[src/rtl/cbu_arbiter.sv]
// Round-robin arbiter sharing one CBU between two requesters.
// It locks the CBU for count instructions and routes each result beat back to its issuer.
module cbu_arbiter #(
    parameter int unsigned CBU_LAT   = 2,
    parameter int unsigned COUNT_LEN = 16
) (
    input  logic       clk,
    input  logic       rst,
    input  logic       req0,
    input  logic       req1,
    output logic       gnt0,
    output logic       gnt1,
    input  logic [8:0] instr0,
    input  logic [8:0] instr1,
    input  logic [3:0] a0,
    input  logic [3:0] a1,
    input  logic [3:0] b0,
    input  logic [3:0] b1,
    output logic       rvalid0,
    output logic       rvalid1,
    output logic [3:0] rdata,
    output logic       busy,
    output logic [8:0] cbu_in,
    output logic [3:0] cbu_a,
    output logic [3:0] cbu_b,
    input  logic [3:0] cbu_out
);
    localparam int unsigned CNT_W = (COUNT_LEN > 2) ? $clog2(COUNT_LEN) : 1;

    typedef enum logic [0:0] {StIssue, StLock} state_e;

    state_e           r_state, w_state_nxt;
    logic [CNT_W-1:0] r_cnt, w_cnt_nxt;
    logic             r_last, w_last_nxt;
    logic             r_owner, w_owner_nxt;
    logic [8:0]       r_in, w_in_nxt;
    logic [3:0]       r_a, w_a_nxt;
    logic [3:0]       r_b, w_b_nxt;
    // Stage 0 travels alongside the cbu_in register; the last stage lines up with cbu_out.
    logic [CBU_LAT:0] r_tag_v, r_tag_id;
    logic             w_tag_v, w_tag_id;

    logic             w_win1, w_xfer, w_is_count;
    logic [8:0]       w_instr;
    logic [3:0]       w_a, w_b;

    // r_last holds the id granted most recently; the other side wins a tie.
    assign w_win1     = req1 & (~req0 | ~r_last);
    assign w_instr    = w_win1 ? instr1 : instr0;
    assign w_a        = w_win1 ? a1 : a0;
    assign w_b        = w_win1 ? b1 : b0;
    assign w_is_count = (w_instr[8:6] == 3'b101) | (w_instr[8:6] == 3'b110);
    assign w_xfer     = (r_state == StIssue) & (req0 | req1);

    always_comb begin
        w_state_nxt = r_state;
        w_cnt_nxt   = r_cnt;
        w_last_nxt  = r_last;
        w_owner_nxt = r_owner;
        w_in_nxt    = 9'd0;
        w_a_nxt     = 4'd0;
        w_b_nxt     = 4'd0;
        w_tag_v     = 1'b0;
        w_tag_id    = 1'b0;
        case (r_state)
            StIssue: begin
                if (w_xfer) begin
                    w_in_nxt   = w_instr;
                    w_a_nxt    = w_a;
                    w_b_nxt    = w_b;
                    w_tag_v    = 1'b1;
                    w_tag_id   = w_win1;
                    w_last_nxt = w_win1;
                    if (w_is_count && COUNT_LEN > 1) begin
                        w_state_nxt = StLock;
                        w_cnt_nxt   = CNT_W'(COUNT_LEN - 1);
                        w_owner_nxt = w_win1;
                    end
                end
            end
            StLock: begin
                w_in_nxt  = r_in;
                w_a_nxt   = r_a;
                w_b_nxt   = r_b;
                w_tag_v   = 1'b1;
                w_tag_id  = r_owner;
                w_cnt_nxt = r_cnt - CNT_W'(1);
                if (r_cnt == CNT_W'(1)) begin
                    w_state_nxt = StIssue;
                end
            end
            default: w_state_nxt = StIssue;
        endcase
    end

    always_ff @(posedge clk or negedge rst) begin
        if (!rst) begin
            r_state  <= StIssue;
            r_cnt    <= '0;
            r_last   <= 1'b1;
            r_owner  <= 1'b0;
            r_in     <= 9'd0;
            r_a      <= 4'd0;
            r_b      <= 4'd0;
            r_tag_v  <= '0;
            r_tag_id <= '0;
        end else begin
            r_state  <= w_state_nxt;
            r_cnt    <= w_cnt_nxt;
            r_last   <= w_last_nxt;
            r_owner  <= w_owner_nxt;
            r_in     <= w_in_nxt;
            r_a      <= w_a_nxt;
            r_b      <= w_b_nxt;
            r_tag_v  <= {r_tag_v[CBU_LAT-1:0], w_tag_v};
            r_tag_id <= {r_tag_id[CBU_LAT-1:0], w_tag_id};
        end
    end

    assign gnt0    = rst & (r_state == StIssue) & req0 & ~w_win1;
    assign gnt1    = rst & (r_state == StIssue) & w_win1;
    assign busy    = (r_state == StLock);
    assign rvalid0 = rst & r_tag_v[CBU_LAT] & ~r_tag_id[CBU_LAT];
    assign rvalid1 = rst & r_tag_v[CBU_LAT] & r_tag_id[CBU_LAT];
    assign rdata   = cbu_out;
    assign cbu_in  = r_in;
    assign cbu_a   = r_a;
    assign cbu_b   = r_b;

endmodule

[config.mk]
export PLATFORM = ihp-sg13g2
export DESIGN_NAME = cbu_arbiter
export DESIGN_NICKNAME = d
export VERILOG_FILES = /design/src/rtl/cbu_arbiter.sv
export SDC_FILE = /design/constraint.sdc
export NUM_CORES = 1
export LEC_CHECK = 0
export ABC_AREA = 1
export BUFFER_PORTS_ARGS = -buffer_cell sg13g2_buf_4
export CAP_MARGIN = 20
export CORE_MARGIN = 20
export CORE_UTILIZATION = 40
export DETAILED_ROUTE_END_ITERATION = 16
export HOLD_SLACK_MARGIN = 0.05
export PLACE_DENSITY = 0.68
export SLEW_MARGIN = 20
export SYNTH_ARGS = -nofsm -noshare
export SYNTH_HDL_FRONTEND = slang
export SYNTH_SLANG_ARGS = --single-unit
[constraint.sdc]
create_clock -name clk -period 1.05 [get_ports clk]
set_input_delay 0.21 -clock clk [delete_from_list [all_inputs] [get_ports clk]]
set_output_delay 0.21 -clock clk [all_outputs]
set_load 0.005 [all_outputs]
==> results of run 1 <==
==> routing by layer <==
layer	up-vias	global-route usage [%]
Metal2	634	17.0
Metal1	741	-
Metal4	2	0.163
Metal3	26	9.73
Metal5	-	0
==> Yosys cell counts, drive strengths merged <==
cell type  instances
a21o               2
a21oi              3
a22oi              1
and3               1
buf               12
dfrbpq            30
inv               12
nand2             40
nand2b             1
nand3              8
nor2              18
nor2b              1
nor3               3
nor4               2
o21ai             33
xnor2              1
xor2               1
==> worst max-delay path: stages, from the launching register on <==
cell      delay (ns)
dfrbpq_2        0.19
inv_4           0.03
nand2_2         0.04
nand2_2         0.08
buf_8           0.10
nand2b_1        0.05
nand2_2         0.06
nand2_2         0.03
nand3_1         0.10
buf_8           0.11
nand2_2         0.05
nand2_2         0.05
nand2_1         0.04
==> metrics by stage <==
step	setup slack, ns	util [%]	std cells	setup TNS [ns]	area, sq um
after floorplan	0.136	-	169	0	2660
after global placement	0.00356	58.3	237	0	3580
after detailed placement	-0.0264	58.3	237	-0.0608	3580
after CTS	-0.0274	61.0	248	-0.0347	3740
after global routing	-0.0732	62.6	252	-0.253	3840
final	-0.0143	62.6	252	-0.0143	3840
==> registers in the layout, summed over array words and instances, names as in the netlist <==
register,cells
cbu_in,9
cbu_a,4
cbu_b,4
r_cnt,4
r_tag_id,3
r_tag_v,3
busy,1
r_last,1
r_owner,1
==> power by group through the flow <==
stage | clock, mW | combinational (mW) | sequential, mW
2_1_floorplan | 0 | 0.637 | 2.37
3_3_place_gp | 0 | 1.30 | 2.40
3_5_place_dp | 0 | 1.33 | 2.41
4_1_cts | 0.607 | 1.35 | 2.40
5_1_grt | 0.650 | 1.57 | 2.44
6_report | 0.588 | 1.42 | 2.40
==> what timing repair did <==
| action | 4_1_cts | 5_1_grt |
|---|---|---|
| pin swaps | 2 | 3 |
| setup endpoints to repair | 2 | 9 |
| setup buffers | 1 | 4 |
| resized for setup | 5 | 11 |
==> final timing paths <==
path                       depth (start not counted)  slack (ns)                   from                     to
max in group asynchronous                          3        0.45                    rst         busy$_DFF_PN0_
min                                                1        0.19                    rst  cbu_in[2]$_DFFE_PN0N_
max                                               12       -0.01     r_last$_DFFE_PN1P_   r_cnt[1]$_DFFE_PN0P_
max reg2reg                                       12       -0.01     r_last$_DFFE_PN1P_   r_cnt[1]$_DFFE_PN0P_
min reg2reg                                        0        0.19  r_tag_id[0]$_DFF_PN0_  r_tag_id[1]$_DFF_PN0_
min in group clk                                   0        0.19  r_tag_id[0]$_DFF_PN0_  r_tag_id[1]$_DFF_PN0_
==> layout make-up <==
type	count	area, sq um
clock buffers	9	131
clock inverters	2	10.9
fillers	310	2300
inverters	12	74.4
multi-input cells	115	1040
flip-flops and latches	30	1470
repair buffers	84	1110
==> layout by cell type, fill, tap and decap left out, types with 2 or more instances in the layout <==
cell      count
buf_4        70
o21ai_1      33
nand2_1      29
dfrbpq_1     29
nor2_1       17
buf_1        14
inv_1        11
nand2_2      11
nand3_1       8
buf_2         6
buf_8         3
inv_2         2
a21oi_2       2
nor3_1        2
a21o_1        2
==> cell families after synthesis <==
logic type,synth area share (%)
buffers and inverters,7.57
and+or+nand+nor,22.1
DFF,55.2
AOI/OAI and AO/OA,14.0
xor gates and xnor gates,1.09
==> metrics.csv, run 1 <==
stage,metric,value,unit
route,metal4_length,165,microns
cts,clockBufferDepth,2,
sta,period_needed,1.06,ns
synth,yosys.area.top_type_share,55.2,%
final_layout,diodes,0,
cts,numCtsBuffers,9,
sta,relSlewSlack,89.9,%
floorplanning,dieArea,14800,sq um
placement,dp_hpwl,5.44,mm
pwr,clockPowerShare,13.3,%
synth,syn_nets,211,
cts,clkTransAtPathRegs,0.04,ns
synth,syn_inst,169,
pwr,intPower,3.28,mW
synth,synth_cell_types,24,
final_layout,nets,294,
floorplanning,fp.dieH,122,microns
route,dr_wl_metal3,2.83,mm
floorplanning,ios,68,
setup_path,cp_data_arrival_time,1.16,ns
route,routedLengthmetal2,3.50,mm
cts,clk_latency,0.22,ns
synth,synth_top_area_cell,dfrbpq_1,
pwr,leakagePower,174,nW
synth,yosysSeqAreaShare,55.2,%
cts,hold_buffers,0,
outcome,status,"finished, violations left",
pwr,combPwrFrac,32.2,%
placement,port_buffers,59,
synth,synth_seq_cells,30,
grt,grt_pass1_vias,1460,
setup_path,path_max_fanout,7,
sta,layout_setup_ws,-0.0143,ns
floorplanning,tap_cells,0,
sta,drv_slew,0,
route,wl_per_cell,25.8,microns
setup_path,crit_path_start_kind,flip-flop,
final_layout,drive_gt1_share,39.3,%
route,vias,1403,
cts,cts_tree,done,
synth,yosys_warnings,1,
pwr,power.switching,1.13,mW
setup_path,crit_type,flip-flop to flip-flop,
cts,root_buffer,buf_4,
sta,finalCritPeriodShare,101,%
pwr,power_frac_seq,54.5,%
route,viasPerCell,5.57,
pwr,switching_share,25.6,%
synth,syn_area_per_cell,15.7,sq um
sta,hold_ws,0.186,ns
cts,cts_sinks,30,
sta,max_freq,940,MHz
synth,synthTopCellsByArea,"dfrbpq_1, o21ai_1, nand2_1, nor2_1, nand3_1",
sta,worst_pin_slew,0.253,ns
pwr,p_per_area,1150,nW/um^2
route,first_pass_iters,4,
floorplanning,initial_core_util,43.4,%
pwr,ir_drop,7710,uV
grt,grt_max_degree,9,
setup_path,cp-end-kind,flip-flop,
setup_path,crit_required,1.15,ns
min_path,hold_class,input pin to asynchronous set/reset pin,
sta,rsz0062_at_grt,true,
floorplanning,core-area,6130,sq um
floorplanning,die_w,122,microns
run,cap_violations,0,
floorplanning,row_count,20,
final_layout,area_growth,44.2,%
sta,drv_fanout,0,
placement,gp_congestion,0.527,
route,highest_layer,Metal5,
cts,h-tree-depth,3,
grt,grt_overflow,0,
sta,setup_violations,2,
route,ant_nets,0,
grt,antenna_found_initial,0,
route,drc,0,
grt,grt_util_all_layers,6.49,%
route,drtIter0Drc,64,
sta,finalHoldViolations,0,
grt,grt_first_pass_wirelength,10.0,mm
route,wl,6.50,mm
pwr,power,4.41,mW
synth,synth_area,2660,sq um
outcome,violations,negative setup slack,
sta,fin_worst_skew,0.00607,ns
Power figures use the tool's default switching activity.
==> run 2, diff against run 1 <==
--- a/config.mk
+++ b/config.mk
@@ -8,11 +8,13 @@
 export ABC_AREA = 1
 export BUFFER_PORTS_ARGS = -buffer_cell sg13g2_buf_4
 export CAP_MARGIN = 20
+export CELL_PAD_IN_SITES_DETAIL_PLACEMENT = 0
+export CELL_PAD_IN_SITES_GLOBAL_PLACEMENT = 2
 export CORE_MARGIN = 20
-export CORE_UTILIZATION = 40
+export CORE_UTILIZATION = 27
 export DETAILED_ROUTE_END_ITERATION = 16
 export HOLD_SLACK_MARGIN = 0.05
-export PLACE_DENSITY = 0.68
+export PLACE_DENSITY_LB_ADDON = 0.1
 export SLEW_MARGIN = 20
 export SYNTH_ARGS = -nofsm -noshare
 export SYNTH_HDL_FRONTEND = slang
==> constraint.sdc (replaced) <==
create_clock -name clk -period 0.9 [get_ports clk]
set_input_delay 0.18 -clock clk [delete_from_list [all_inputs] [get_ports clk]]
set_output_delay 0.18 -clock clk [all_outputs]
set_load 0.005 [all_outputs]
==> run 2 against run 1 <==
The flow still finishes with violations (negative setup slack). Non-clock buffer count up 8. Combinational power rose by 18%. Via count shrank 2.9%. Die area increased by 31%. Routed wire length is 3.3% higher. Design area rose by 3.1%. Final cell count rose by 5.2%. Sequential share of layout area shrank 1.2 points. Critical path type unchanged. Critical endpoint unchanged. Largest cell class unchanged.
==> metrics.csv, run 2 (synthesis gave the netlist of run 1 again) <==
stage,metric,value,unit
setup_path,crit_type,flip-flop to flip-flop,
grt,grt_first_pass_wirelength,10.4,mm
sta,layout_setup_ws,-0.142,ns
setup_path,cpMaxStageDelayCell,dfrbpq_2,
route,vias,1363,
sta,setup_violations,8,
final_layout,drive_gt1_share,37.7,%
pwr,clockPowerShare,14.9,%
pwr,combPwrFrac,31.8,%
setup_path,crit_chain,inv_4 -> nand2_2 -> nand2_2 -> buf_8 -> nand2b_1 -> nand2_2 -> nand2_2 -> nand3_1 -> buf_8 -> nand2_2 -> nand2_2 -> nand2_2,
final_layout,area_growth,48.7,%
pwr,intPower,3.92,mW
route,drtIter0Drc,33,
placement,pre_cts_ws,-0.168,ns
route,wl,6.71,mm
setup_path,crit_path_start_kind,flip-flop,
sta,fin_worst_skew,0.00635,ns
sta,max_freq,960,MHz
setup_path,cp-end-kind,flip-flop,
min_path,min_from,a1[2],
sta,relSlewSlack,90.4,%
floorplanning,dieArea,19400,sq um
placement,gp_congestion,0.540,
route,first_pass_iters,4,
final_layout,mostFrequentLayoutCell,buf_4,
sta,rsz0062_at_grt,true,
sta,drv_fanout,0,
final_layout,diodes,0,
final_layout,nets,302,
grt,antenna_found_initial,0,
cts,root_buffer,buf_4,
cts,h-tree-depth,3,
placement,port_buffers,59,
outcome,status,"finished, violations left",
final_layout,final_cell_mix,"buf_4, o21ai_1, dfrbpq_1",
setup_path,r2r_start,r_last$_DFFE_PN1P_,
sta,drv_slew,0,
route,drc,0,
route,viasPerCell,5.14,
setup_path,path_max_fanout,7,
run,cap_violations,0,
final_layout,fin_area,3960,sq um
pwr,switching_share,25.4,%
final_layout,largest_reg_flops,9,
sta,worst_pin_slew,0.241,ns
placement,dp.cells,241,
grt,grt_pass1_vias,1533,
floorplanning,row_count,25,
route,wl_per_cell,25.3,microns
floorplanning,fp.dieH,139,microns
sta,finalHoldViolations,0,
setup_path,cp-startpoint,r_last$_DFFE_PN1P_,
grt,grt_overflow,0,
grt,grt_max_degree,9,
pwr,p_per_area,1330,nW/um^2
floorplanning,core-area,9340,sq um
sta,period_needed,1.04,ns
min_path,hold_class,input pin to flip-flop,
placement,dp_hpwl,5.44,mm
sta,hold_ws,0.166,ns
floorplanning,tap_cells,0,
cts,cts_sinks,30,
setup_path,crit_required,1.00,ns
floorplanning,initial_core_util,28.5,%
route,ant_nets,0,
floorplanning,ios,68,
pwr,power.switching,1.34,mW
final_layout,layout.cells.non_filler,265,
pwr,power_frac_seq,53.2,%
sta,finalCritPeriodShare,116,%
outcome,violations,negative setup slack,
final_layout,finish.utilization,42.3,%
pwr,ir_drop,8790,uV
sta,setup_total_negative_slack,-0.978,ns
setup_path,slowest_delay,0.20,ns
cts,clockBufferDepth,2,
cts,cts_tree,done,
cts,clk_latency,0.22,ns
setup_path,cp_data_arrival_time,1.15,ns
placement,dpl_cell_area,3610,sq um
pwr,leakagePower,361,nW
grt,grt_util_all_layers,5.05,%
setup_path,cp_common_cell,nand2_2,
cts,hold_buffers,0,
cts,numCtsBuffers,9,
cts,clkTransAtPathRegs,0.04,ns
floorplanning,die_w,139,microns
pwr,power,5.26,mW
[run 2: cell types whose count changed in the layout (fill, tap and decap cells not counted)]
cell and delta:
buf_1 +13, buf_2 -4, buf_4 +4, nand2_1 -1, nand2_2 +1
[run 2: layer usage]
| metal | wire [microns] | GRT usage (%) | share of wire [%] |
|---|---|---|---|
| Metal3 | 3290 | 8.95 | 49 |
| Metal2 | 3410 | 11.5 | 51 |
| Metal5 | 0 | 0 | 0 |
| Metal4 | 11 | 0.0481 | 0.16 |
[run 2: what timing repair did]
item | CTS | global route
resized for setup | 11 | 10
pin swaps | 3 | 5
setup buffers | 8 | 1
endpoints found under the hold margin | 0 | 0
setup endpoints to repair | 17 | 26
cloned | 0 | 0
[run 2: path summary, 6_finish.rpt]
check | end | slack (ns) | cells past startpoint
min in group asynchronous | r_cnt[1]$_DFFE_PN0P_ | 0.26 | 2
setup reg to reg | r_cnt[1]$_DFFE_PN0P_ | -0.14 | 12
hold / removal | cbu_a[2]$_DFFE_PN0N_ | 0.17 | 3
setup / recovery | r_cnt[1]$_DFFE_PN0P_ | -0.14 | 12
max in group asynchronous | cbu_a[3]$_DFFE_PN0N_ | 0.33 | 3
hold reg to reg | r_tag_v[1]$_DFF_PN0_ | 0.20 | 0
[run 2: critical path, delay by kind of cell (launching register included)]
kind | cells | cell delay (ns)
flops | 1 | 0.20
buf+inv | 3 | 0.24
simple gates | 9 | 0.47
[run 2: layout make-up]
cell class / count / area [sq um]
Fill cell: 600 / 5390
Clock buffer: 14 / 167
Clock inverter: 2 / 10.9
Inverter: 12 / 74.4
Sequential cell: 30 / 1470
Multi-Input combinational cell: 115 / 1040
Timing Repair Buffer: 92 / 1190
[run 2: power by group through the flow]
stage | Sequential [mW] | Clock, mW | Combinational, mW
3_3_place_gp | 2.81 | 0 | 1.55
6_report | 2.80 | 0.785 | 1.67
4_1_cts | 2.80 | 0.810 | 1.66
5_1_grt | 2.84 | 0.873 | 1.87
2_1_floorplan | 2.77 | 0 | 0.748
3_5_place_dp | 2.81 | 0 | 1.56
